### src/rtl/color_conv_job_ctrl_pkg.sv
// rtl/color_conv_job_ctrl_pkg.sv - shared types and constants for the colour-conversion job sequencer
package color_conv_package;

  localparam int unsigned PIX_PER_BEAT = 4;

  typedef enum logic [2:0] {
    ST_IDLE  = 3'd0,
    ST_CLEAR = 3'd1,
    ST_ARM   = 3'd2,
    ST_WAIT  = 3'd3,
    ST_NEXT  = 3'd4,
    ST_DONE  = 3'd5
  } state_e;

  typedef struct packed {
    logic [31:0] src_base;
    logic [31:0] dst_base;
    logic [31:0] src_stride;
    logic [31:0] dst_stride;
    logic [31:0] row_pix;
    logic [31:0] row_cnt;
  } job_cfg_t;

  typedef struct packed {
    logic [31:0] base_addr;
    logic [31:0] trans_size;
    logic [15:0] line_stride;
    logic [15:0] line_length;
    logic [15:0] feat_stride;
    logic [15:0] feat_length;
    logic [15:0] feat_roll;
    logic        loop_outer;
    logic        realign_type;
  } ctrl_addressgen_t;

  typedef struct packed {
    logic             req_start;
    ctrl_addressgen_t addressgen_ctrl;
  } ctrl_sourcesink_t;

  typedef struct packed {
    logic ready_start;
    logic done;
  } flags_sourcesink_t;

  // One row is a single linear line of beats; all feature/loop fields stay zero.
  function automatic ctrl_addressgen_t row_agen(input logic [31:0] base,
                                                input logic [31:0] beats,
                                                input logic [15:0] stride);
    ctrl_addressgen_t c;
    c             = '0;
    c.base_addr   = base;
    c.trans_size  = beats;
    c.line_stride = stride;
    c.line_length = beats[15:0];
    return c;
  endfunction

endpackage

### src/rtl/color_conv_job_ctrl_addr_step.sv
// rtl/color_conv_job_ctrl_addr_step.sv - per-stream row address register with stride step
module color_conv_addr_step (
  input  logic        clk,
  input  logic        rst_n,
  input  logic        load,
  input  logic        step,
  input  logic [31:0] base,
  input  logic [31:0] stride,
  output logic [31:0] addr
);

  always_ff @(posedge clk) begin
    if (!rst_n) begin
      addr <= '0;
    end else if (load) begin
      addr <= base;
    end else if (step) begin
      addr <= addr + stride;
    end
  end

endmodule

### src/rtl/color_conv_job_ctrl.sv
// rtl/color_conv_job_ctrl.sv - row-by-row job sequencer for the RGB->YCbCr streamer (perf counters: COLOR_CONV_JOB_CTRL_PERF_EN)
module color_conv_job_ctrl
  import color_conv_package::*;
#(
  parameter int STREAM_WIDTH = 24 * PIX_PER_BEAT,
  parameter int ROW_CNT_W    = 16,
  parameter int PIX_CNT_W    = 16
) (
  input  logic                 clk_i,
  input  logic                 rst_ni,
  input  logic                 start_i,
  input  logic                 abort_i,
  input  logic [31:0]          src_base_i,
  input  logic [31:0]          dst_base_i,
  input  logic [PIX_CNT_W-1:0] row_pix_i,
  input  logic [ROW_CNT_W-1:0] row_cnt_i,
  input  logic [31:0]          src_stride_i,
  input  logic [31:0]          dst_stride_i,
  output ctrl_sourcesink_t     source_ctrl_o,
  input  flags_sourcesink_t    source_flags_i,
  output ctrl_sourcesink_t     sink_ctrl_o,
  input  flags_sourcesink_t    sink_flags_i,
  output logic                 clear_o,
  output logic                 busy_o,
  output logic                 done_o,
  output logic                 err_o,
  output logic [ROW_CNT_W-1:0] row_idx_o,
  output logic [31:0]          perf_busy_o,
  output logic [31:0]          perf_stall_o
);

  localparam int unsigned PPB         = STREAM_WIDTH / 24;
  localparam logic [15:0] LINE_STRIDE = 16'(STREAM_WIDTH / 8);

  state_e               state_q;
  job_cfg_t             cfg_q;
  logic [ROW_CNT_W-1:0] row_idx_q;
  logic                 src_seen_q, snk_seen_q;
  logic                 clear_q, busy_q, done_q, err_q, req_q;
  ctrl_addressgen_t     agen_src_q, agen_snk_q;
  logic [31:0]          src_addr, dst_addr;

  logic        cfg_bad, both_ready, both_done, last_row, load, step;
  logic [31:0] beats;

  assign cfg_bad    = (row_cnt_i == '0) || (row_pix_i == '0) ||
                      ((32'(row_pix_i) % PPB) != 32'd0);
  assign both_ready = source_flags_i.ready_start && sink_flags_i.ready_start;
  assign both_done  = (src_seen_q || source_flags_i.done) && (snk_seen_q || sink_flags_i.done);
  assign last_row   = 32'(row_idx_q) == (cfg_q.row_cnt - 32'd1);
  assign beats      = cfg_q.row_pix / PPB;
  assign load       = (state_q == ST_CLEAR);
  assign step       = (state_q == ST_NEXT) && !abort_i && !last_row;

  color_conv_addr_step u_src_step (
    .clk    (clk_i),
    .rst_n  (rst_ni),
    .load   (load),
    .step   (step),
    .base   (cfg_q.src_base),
    .stride (cfg_q.src_stride),
    .addr   (src_addr)
  );

  color_conv_addr_step u_dst_step (
    .clk    (clk_i),
    .rst_n  (rst_ni),
    .load   (load),
    .step   (step),
    .base   (cfg_q.dst_base),
    .stride (cfg_q.dst_stride),
    .addr   (dst_addr)
  );

  always_ff @(posedge clk_i) begin
    if (!rst_ni) begin
      state_q    <= ST_IDLE;
      cfg_q      <= '0;
      row_idx_q  <= '0;
      src_seen_q <= 1'b0;
      snk_seen_q <= 1'b0;
      clear_q    <= 1'b0;
      busy_q     <= 1'b0;
      done_q     <= 1'b0;
      err_q      <= 1'b0;
      req_q      <= 1'b0;
      agen_src_q <= '0;
      agen_snk_q <= '0;
    end else begin
      clear_q <= 1'b0;
      done_q  <= 1'b0;
      err_q   <= 1'b0;
      req_q   <= 1'b0;
      // Abort has priority over every in-flight event, including a final done.
      if (abort_i && state_q != ST_IDLE) begin
        state_q    <= ST_IDLE;
        clear_q    <= 1'b1;
        busy_q     <= 1'b0;
        row_idx_q  <= '0;
        src_seen_q <= 1'b0;
        snk_seen_q <= 1'b0;
        agen_src_q <= '0;
        agen_snk_q <= '0;
      end else begin
        case (state_q)
          ST_IDLE: begin
            if (start_i && !abort_i) begin
              if (cfg_bad) begin
                err_q <= 1'b1;
              end else begin
                cfg_q     <= '{src_base:   src_base_i,
                               dst_base:   dst_base_i,
                               src_stride: src_stride_i,
                               dst_stride: dst_stride_i,
                               row_pix:    32'(row_pix_i),
                               row_cnt:    32'(row_cnt_i)};
                state_q   <= ST_CLEAR;
                clear_q   <= 1'b1;
                busy_q    <= 1'b1;
                row_idx_q <= '0;
              end
            end
          end
          ST_CLEAR: state_q <= ST_ARM;
          ST_ARM: begin
            agen_src_q <= row_agen(src_addr, beats, LINE_STRIDE);
            agen_snk_q <= row_agen(dst_addr, beats, LINE_STRIDE);
            if (both_ready) begin
              req_q   <= 1'b1;
              state_q <= ST_WAIT;
            end
          end
          ST_WAIT: begin
            if (both_done) begin
              src_seen_q <= 1'b0;
              snk_seen_q <= 1'b0;
              state_q    <= ST_NEXT;
            end else begin
              if (source_flags_i.done) src_seen_q <= 1'b1;
              if (sink_flags_i.done)   snk_seen_q <= 1'b1;
            end
          end
          ST_NEXT: begin
            if (last_row) begin
              state_q <= ST_DONE;
              done_q  <= 1'b1;
            end else begin
              row_idx_q <= row_idx_q + 1'b1;
              state_q   <= ST_ARM;
            end
          end
          ST_DONE: begin
            state_q    <= ST_IDLE;
            busy_q     <= 1'b0;
            agen_src_q <= '0;
            agen_snk_q <= '0;
          end
          default: state_q <= ST_IDLE;
        endcase
      end
    end
  end

  assign source_ctrl_o = '{req_start: req_q, addressgen_ctrl: agen_src_q};
  assign sink_ctrl_o   = '{req_start: req_q, addressgen_ctrl: agen_snk_q};
  assign clear_o       = clear_q;
  assign busy_o        = busy_q;
  assign done_o        = done_q;
  assign err_o         = err_q;
  assign row_idx_o     = row_idx_q;

`ifdef COLOR_CONV_JOB_CTRL_PERF_EN
  logic [31:0] perf_busy_q, perf_stall_q;

  always_ff @(posedge clk_i) begin
    if (!rst_ni || state_q == ST_CLEAR) begin
      perf_busy_q  <= '0;
      perf_stall_q <= '0;
    end else begin
      if (busy_q && perf_busy_q != '1) perf_busy_q <= perf_busy_q + 32'd1;
      if (state_q == ST_ARM && !both_ready && perf_stall_q != '1)
        perf_stall_q <= perf_stall_q + 32'd1;
    end
  end

  assign perf_busy_o  = perf_busy_q;
  assign perf_stall_o = perf_stall_q;
`else
  assign perf_busy_o  = '0;
  assign perf_stall_o = '0;
`endif

endmodule

### config.mk
export PLATFORM = ihp-sg13g2
export DESIGN_NAME = color_conv_job_ctrl
export DESIGN_NICKNAME = d
export VERILOG_FILES = /design/src/rtl/color_conv_job_ctrl_pkg.sv /design/src/rtl/color_conv_job_ctrl_addr_step.sv /design/src/rtl/color_conv_job_ctrl.sv
export SDC_FILE = /design/constraint.sdc
export NUM_CORES = 1
export LEC_CHECK = 0
export ABC_AREA = 1
export BUFFER_PORTS_ARGS = -buffer_cell sg13g2_buf_2
export CORE_UTILIZATION = 54
export CTS_CLUSTER_DIAMETER = 60
export DETAILED_ROUTE_END_ITERATION = 8
export PLACE_DENSITY = 0.92
export SLEW_MARGIN = 25
export SYNTH_ARGS = -nofsm -noshare
export SYNTH_HDL_FRONTEND = slang
export SYNTH_SLANG_ARGS = --single-unit
### constraint.sdc
create_clock -name clk_i -period 3.05 [get_ports clk_i]
set_clock_uncertainty 0.15 [all_clocks]
set_input_delay 0.7625 -clock clk_i [delete_from_list [all_inputs] [get_ports clk_i]]
set_output_delay 0.7625 -clock clk_i [all_outputs]
set_load 0.05 [all_outputs]
==> results.ini, run 1 <==
[logic_synthesis]
netlist_top_cells_count=buf_1, dfrbpq_1, a21oi_1
synth.distinct_cells=36
ys_ff_latch=327
ys_seq_area_share_pct=48.8
synth_area_mm2=0.0328
yosysMostFrequentCell=buf_1
synth_area_per_cell_um2=14.2
synth_ff_type=dfrbpq_1
ys.warnings.count=1
yosys.area.top_type=dfrbpq_1
synth_area_leaders=dfrbpq_1, buf_1, a21oi_1, o21ai_1, nand2_1
postSynthCellCount=2304
synth_top_area_share_pct=48.8

[pwr]
p_leak_uw=1.40
powerDensity_mw_per_mm2=287
p_total_uw=12000
irDropWorstVdd_uv=8690

[sta]
hold_viol=0
rsz0062_at_grt=yes
drv_fanout=0
max_slew_margin_pct=76.9
fin_crit_sh_pct=106
max_freq_ghz=0.310
max_slew.worst_pin.slew_ps=579
worst_slack_ps=-178
min_period_ps=3230
setup_viol=5
final_max_slew_viol_count=0

[critical_path]
cpPeakStageDelay_ps=210
required_ps=3090
path_common_cell=nand2_2
critPathMaxFanout=4
worstSetupStartpointType=flop
endpoint_kind=flop
cp_slowest_cell=dfrbpq_2
cp.arrival_ps=3270
critPathKind=flop to flop

[clock_network]
clock-sinks=327
root_buffer=buf_8
clkLatencyLatePin_ps=320
cts_buffer_depth=3
cts_tree=built
clk_pin_slew_ps=30
numCtsBuffers=54
hold_buffers=0
htreeDepth=3

[routing]
wl_mm=83.0
route.antenna.remaining_nets=0
first_iter_violations=1328
wl_per_cell_um=26.4
vias=17386
drc=0
dr.pass1.iters=6
avgViaCountPerCell=5.53

[cells_and_area]
postLayoutCoreUtil_pct=70.0
num_antenna_cells=0
areaGrowthSynthToFinish_pct=27.2
drive_gt1_share_pct=18.3
finalNetCount=3293

[floorplan]
start_util_pct=55.1
chipWidth_um=282
dieArea_mm2=0.0792
rows=64
die_y_um=282
nWellTaps=0
pin_count=546
core_area_mm2=0.0596

[min_path]
hp-class=flop to flop

[global_route]
grt_use_total_pct=12.8
gr-total-overflow=0
grt_max_degree=9
antenna_found_initial=0
grt_pass1_vias=16644
grt_pass1_wl_mm=121

[placement]
io_buffer_count=313
place_congestion=0.627
post-dp-hpwl_mm=65.5

[run_status]
violations=setup timing
outcome=finished with violations

[run]
drv_cap=0

-- cell type report --
cell class	count	area, um^2
Inverter	276	1550
Timing Repair Buffer	605	5320
Clock buffer	59	2460
Tie cell	559	4060
Sequential cell	327	16000
Clock inverter	14	94.3
Fill cell	2677	17800
Multi-Input combinational cell	1302	12200
-- repair_timing --
action,CTS,global route
pin swaps,8,31
setup endpoints to repair,50,102
gates resized for setup,6,65
setup buffers,64,60
-- power breakdown --
part / switching, uW / internal (uW)
clock network: 1330 / 2580
logic: 1350 / 533
registers: 92.9 / 6070
-- per-stage QoR --
step | instances | setup slack [ps] | setup TNS (ps) | instance area, um^2 | hold WS, ps
CTS | 3092 | 1.62 | 0 | 41100 | 141
detailed placement | 2955 | -317 | -7470 | 38000 | 134
global placement | 2953 | 59.4 | 0 | 38000 | 126
floorplan | 2861 | 361 | 0 | 36900 | 116
global route | 3142 | -358 | -2780 | 41700 | 151
finish | 3142 | -178 | -421 | 41700 | 139
-- cell families (layout without fill, tap and decap cells) --
kind of cell    Yosys count  in the layout  synth area share [%]
compound gates          614            614                  17.9
buf+inv                 673            954                  14.3
flops                   327            327                  48.8
simple gates            619            619                  15.8
xor+xnor                 69             69                  3.05
other cells               2            559                0.0442
-- per-layer routing --
layer | track usage [%] | routed length (um) | up-vias
Metal2 | 33.9 | 44700 | 7966
Metal5 | 0 | 65 | -
Metal4 | 0.491 | 5230 | 10
Metal1 | - | - | 8599
Metal3 | 18.6 | 33000 | 811
-- cell usage in the layout, fill, tap and decap left out, drive strengths merged --
| cell type | instances |
|---|---|
| a21o | 8 |
| inv | 290 |
| nand3b | 7 |
| nor2b | 23 |
| nor2 | 168 |
| a221oi | 3 |
| a22oi | 134 |
| nor4 | 8 |
| nand2b | 46 |
| or2 | 1 |
| nor3 | 18 |
| tiehi | 327 |
| and3 | 1 |
| and2 | 5 |
| nand4 | 5 |
| nand2 | 294 |
| o21ai | 194 |
| nand3 | 43 |
| buf | 664 |
| tielo | 232 |
| xnor2 | 49 |
| dfrbpq | 327 |
| xor2 | 20 |
| a21oi | 275 |
-- worst paths after layout --
check                                  startpoint                          endpoint  slack [ps]  cells after the start
setup reg to reg  u_src_step.addr[1]$_SDFFE_PN0P_  u_src_step.addr[30]$_SDFFE_PN0P_        -180                     36
hold reg to reg           cfg_q[159]$_SDFFE_PN0P_           cfg_q[159]$_SDFFE_PN0P_         140                      2
hold / removal            cfg_q[159]$_SDFFE_PN0P_           cfg_q[159]$_SDFFE_PN0P_         140                      2
setup / recovery  u_src_step.addr[1]$_SDFFE_PN0P_  u_src_step.addr[30]$_SDFFE_PN0P_        -180                     36
-- critical path, delay by kind of cell (launching register included) --
family | cells | cell delay [ps]
AO/OA/AOI/OAI | 3 | 220
XOR/XNOR | 1 | 100
buffers and inverters | 2 | 220
flip-flops | 1 | 210
AND/OR/NAND/NOR | 30 | 2210
-- flip-flops by register name (all words and copies together), names as in the netlist --
name             flops
busy_o               1
cfg_q              158
clear_o              1
done_o               1
err_o                1
req_q                1
row_idx_o           16
sink_ctrl_o         46
snk_seen_q           1
source_ctrl_o       33
src_seen_q           1
state_q              3
u_dst_step.addr     32
u_src_step.addr     32
Power figures use the tool's default switching activity.
==> inputs of run 2 (changes only) <==
Settings changed: RECOVER_POWER from default to 50.
==> results.ini, run 2 (same netlist as run 1, synthesis figures left out) <==
[pwr]
irDropWorstVdd_uv=8730  ; was 8690 uV
p_total_uw=11900  ; was 12000 uW
powerDensity_mw_per_mm2=288  ; was 287 mW/mm^2
p_leak_uw=1.40  ; about the same

[routing]
dr.pass1.iters=7  ; was 6
wl_per_cell_um=26.4  ; about the same
metal4_length_mm=5.53  ; was 5.23 mm
route.antenna.remaining_nets=0  ; unchanged
drc=0  ; unchanged
routedLengthmetal2_mm=44.3  ; was 44.7 mm
wl_mm=82.9  ; was 83.0 mm
vias=17400  ; was 17386
avgViaCountPerCell=5.54  ; was 5.53
wl_metal3_mm=33.0  ; about the same
first_iter_violations=1344  ; was 1328

[global_route]
grt_pass1_wl_mm=121  ; unchanged
grt_max_degree=9  ; unchanged
grt_pass1_vias=16644  ; unchanged
grt_use_total_pct=12.8  ; unchanged
gr-total-overflow=0  ; unchanged
antenna_found_initial=0  ; unchanged

[critical_path]
ff2ff_setup_slack_ps=-180  ; about the same
critPathMaxFanout=4  ; unchanged
rr_startpoint=u_src_step.addr[1]$_SDFFE_PN0P_  ; unchanged
worstSetupStartpointType=flop  ; unchanged
crit_start=u_src_step.addr[1]$_SDFFE_PN0P_  ; unchanged
path_common_cell=nand2_2  ; unchanged
endpoint_kind=flop  ; unchanged
required_ps=3090  ; about the same
cpPeakStageDelay_ps=210  ; about the same
critPathKind=flop to flop  ; unchanged
cp.arrival_ps=3270  ; about the same
cp_slowest_cell=dfrbpq_2  ; unchanged

[clock_network]
clkLatencyLatePin_ps=320  ; about the same
cts_tree=built  ; unchanged
clock-sinks=327  ; unchanged
root_buffer=buf_8  ; unchanged
htreeDepth=3  ; unchanged
numCtsBuffers=54  ; unchanged
hold_buffers=0  ; unchanged
cts_buffer_depth=3  ; unchanged
clk_pin_slew_ps=30  ; about the same

[placement]
preCtsSetupSlack_ps=-317  ; unchanged
place_congestion=0.627  ; unchanged
placed_area_mm2=0.0380  ; unchanged
post-place-cells=2955  ; unchanged
io_buffer_count=313  ; unchanged
post-dp-hpwl_mm=65.5  ; unchanged

[floorplan]
start_util_pct=55.1  ; unchanged
die_y_um=282  ; unchanged
pin_count=546  ; unchanged
dieArea_mm2=0.0792  ; unchanged
nWellTaps=0  ; unchanged
core_area_mm2=0.0596  ; unchanged
chipWidth_um=282  ; unchanged
rows=64  ; unchanged

[cells_and_area]
final_cell_area_mm2=0.0414  ; was 0.0417 mm^2
fillers=2752  ; was 2677
largest_register_ffs=158  ; unchanged
most-common-layout-cells=buf_1, tiehi, dfrbpq_1  ; was buf_2, tiehi, dfrbpq_1
layoutNonFillerInstCount=3142  ; unchanged
areaGrowthSynthToFinish_pct=26.3  ; was 27.2%
top_register=cfg_q  ; unchanged
seqCellArea_mm2=0.0160  ; unchanged
drive_gt1_share_pct=13.5  ; was 18.3%
finalNetCount=3293  ; unchanged
multi_input_area_mm2=0.0122  ; unchanged
final_common_cell=buf_1  ; was buf_2
num_antenna_cells=0  ; unchanged
postLayoutCoreUtil_pct=69.6  ; was 70.0%

[sta]
rsz0062_at_grt=yes  ; unchanged
final_max_slew_viol_count=0  ; unchanged
worst_slack_ps=-175  ; was -178 ps
min_period_ps=3230  ; about the same
max_freq_ghz=0.310  ; about the same
setup_viol=5  ; unchanged
max_slew.worst_pin.slew_ps=582  ; was 579 ps
hold_viol=0  ; unchanged
max_slew_margin_pct=76.8  ; was 76.9%
fin_crit_sh_pct=106  ; about the same
drv_fanout=0  ; unchanged

[min_path]
min-delay-start=cfg_q[159]$_SDFFE_PN0P_  ; unchanged
hp-class=flop to flop  ; unchanged

[run_status]
violations=setup timing  ; unchanged
outcome=finished with violations  ; unchanged

[run]
drv_cap=0  ; unchanged

-- run 2: where the power goes --
part	switching (uW)	internal, uW
combinational	1340	523
sequential	91.7	6070
clock	1330	2580
total	2770	9170
-- run 2: worst max-delay path: cells and delay by family (launching register included) --
family | cells | cell delay [ps]
flops | 1 | 210
simple gates | 30 | 2210
compound gates | 3 | 220
xor+xnor | 1 | 100
buf+inv | 2 | 210
-- run 2: cell type report --
class	count	share of cell area, %
inverter	276	3.74
clock inverter	14	0.228
sequential	327	38.7
tie	559	9.79
multi-input combinational	1302	29.5
timing repair buffer	605	12.1
clock buffer	59	5.93
-- run 2: what timing repair did --
action / CTS / global route
endpoints found under the setup margin: 50 / 102
endpoints found under the hold margin: 0 / 0
setup buffers: 64 / 60
pin swaps: 8 / 31
resized for setup: 6 / 65
-- run 2: metrics by stage --
step                hold slack [ps]  TNS, ps
detailed placement              134    -7470
finish                          139     -419
CTS                             141        0
global placement                126        0
floorplan                       116        0
global route                    151    -6930
-- run 2: path summary, 6_finish.rpt --
| check | to | depth (start not counted) |
|---|---|---|
| min reg2reg | cfg_q[159]$_SDFFE_PN0P_ | 2 |
| max reg2reg | u_src_step.addr[30]$_SDFFE_PN0P_ | 36 |
| min | cfg_q[159]$_SDFFE_PN0P_ | 2 |
| max | u_src_step.addr[30]$_SDFFE_PN0P_ | 36 |
-- run 2: per-layer routing --
layer | track usage, % | up-vias | part of all wire [%]
Metal5 | 0 | - | 0.064
Metal4 | 0.491 | 11 | 6.7
Metal3 | 18.6 | 868 | 40
Metal2 | 33.9 | 7923 | 53
Metal1 | - | 8598 | -
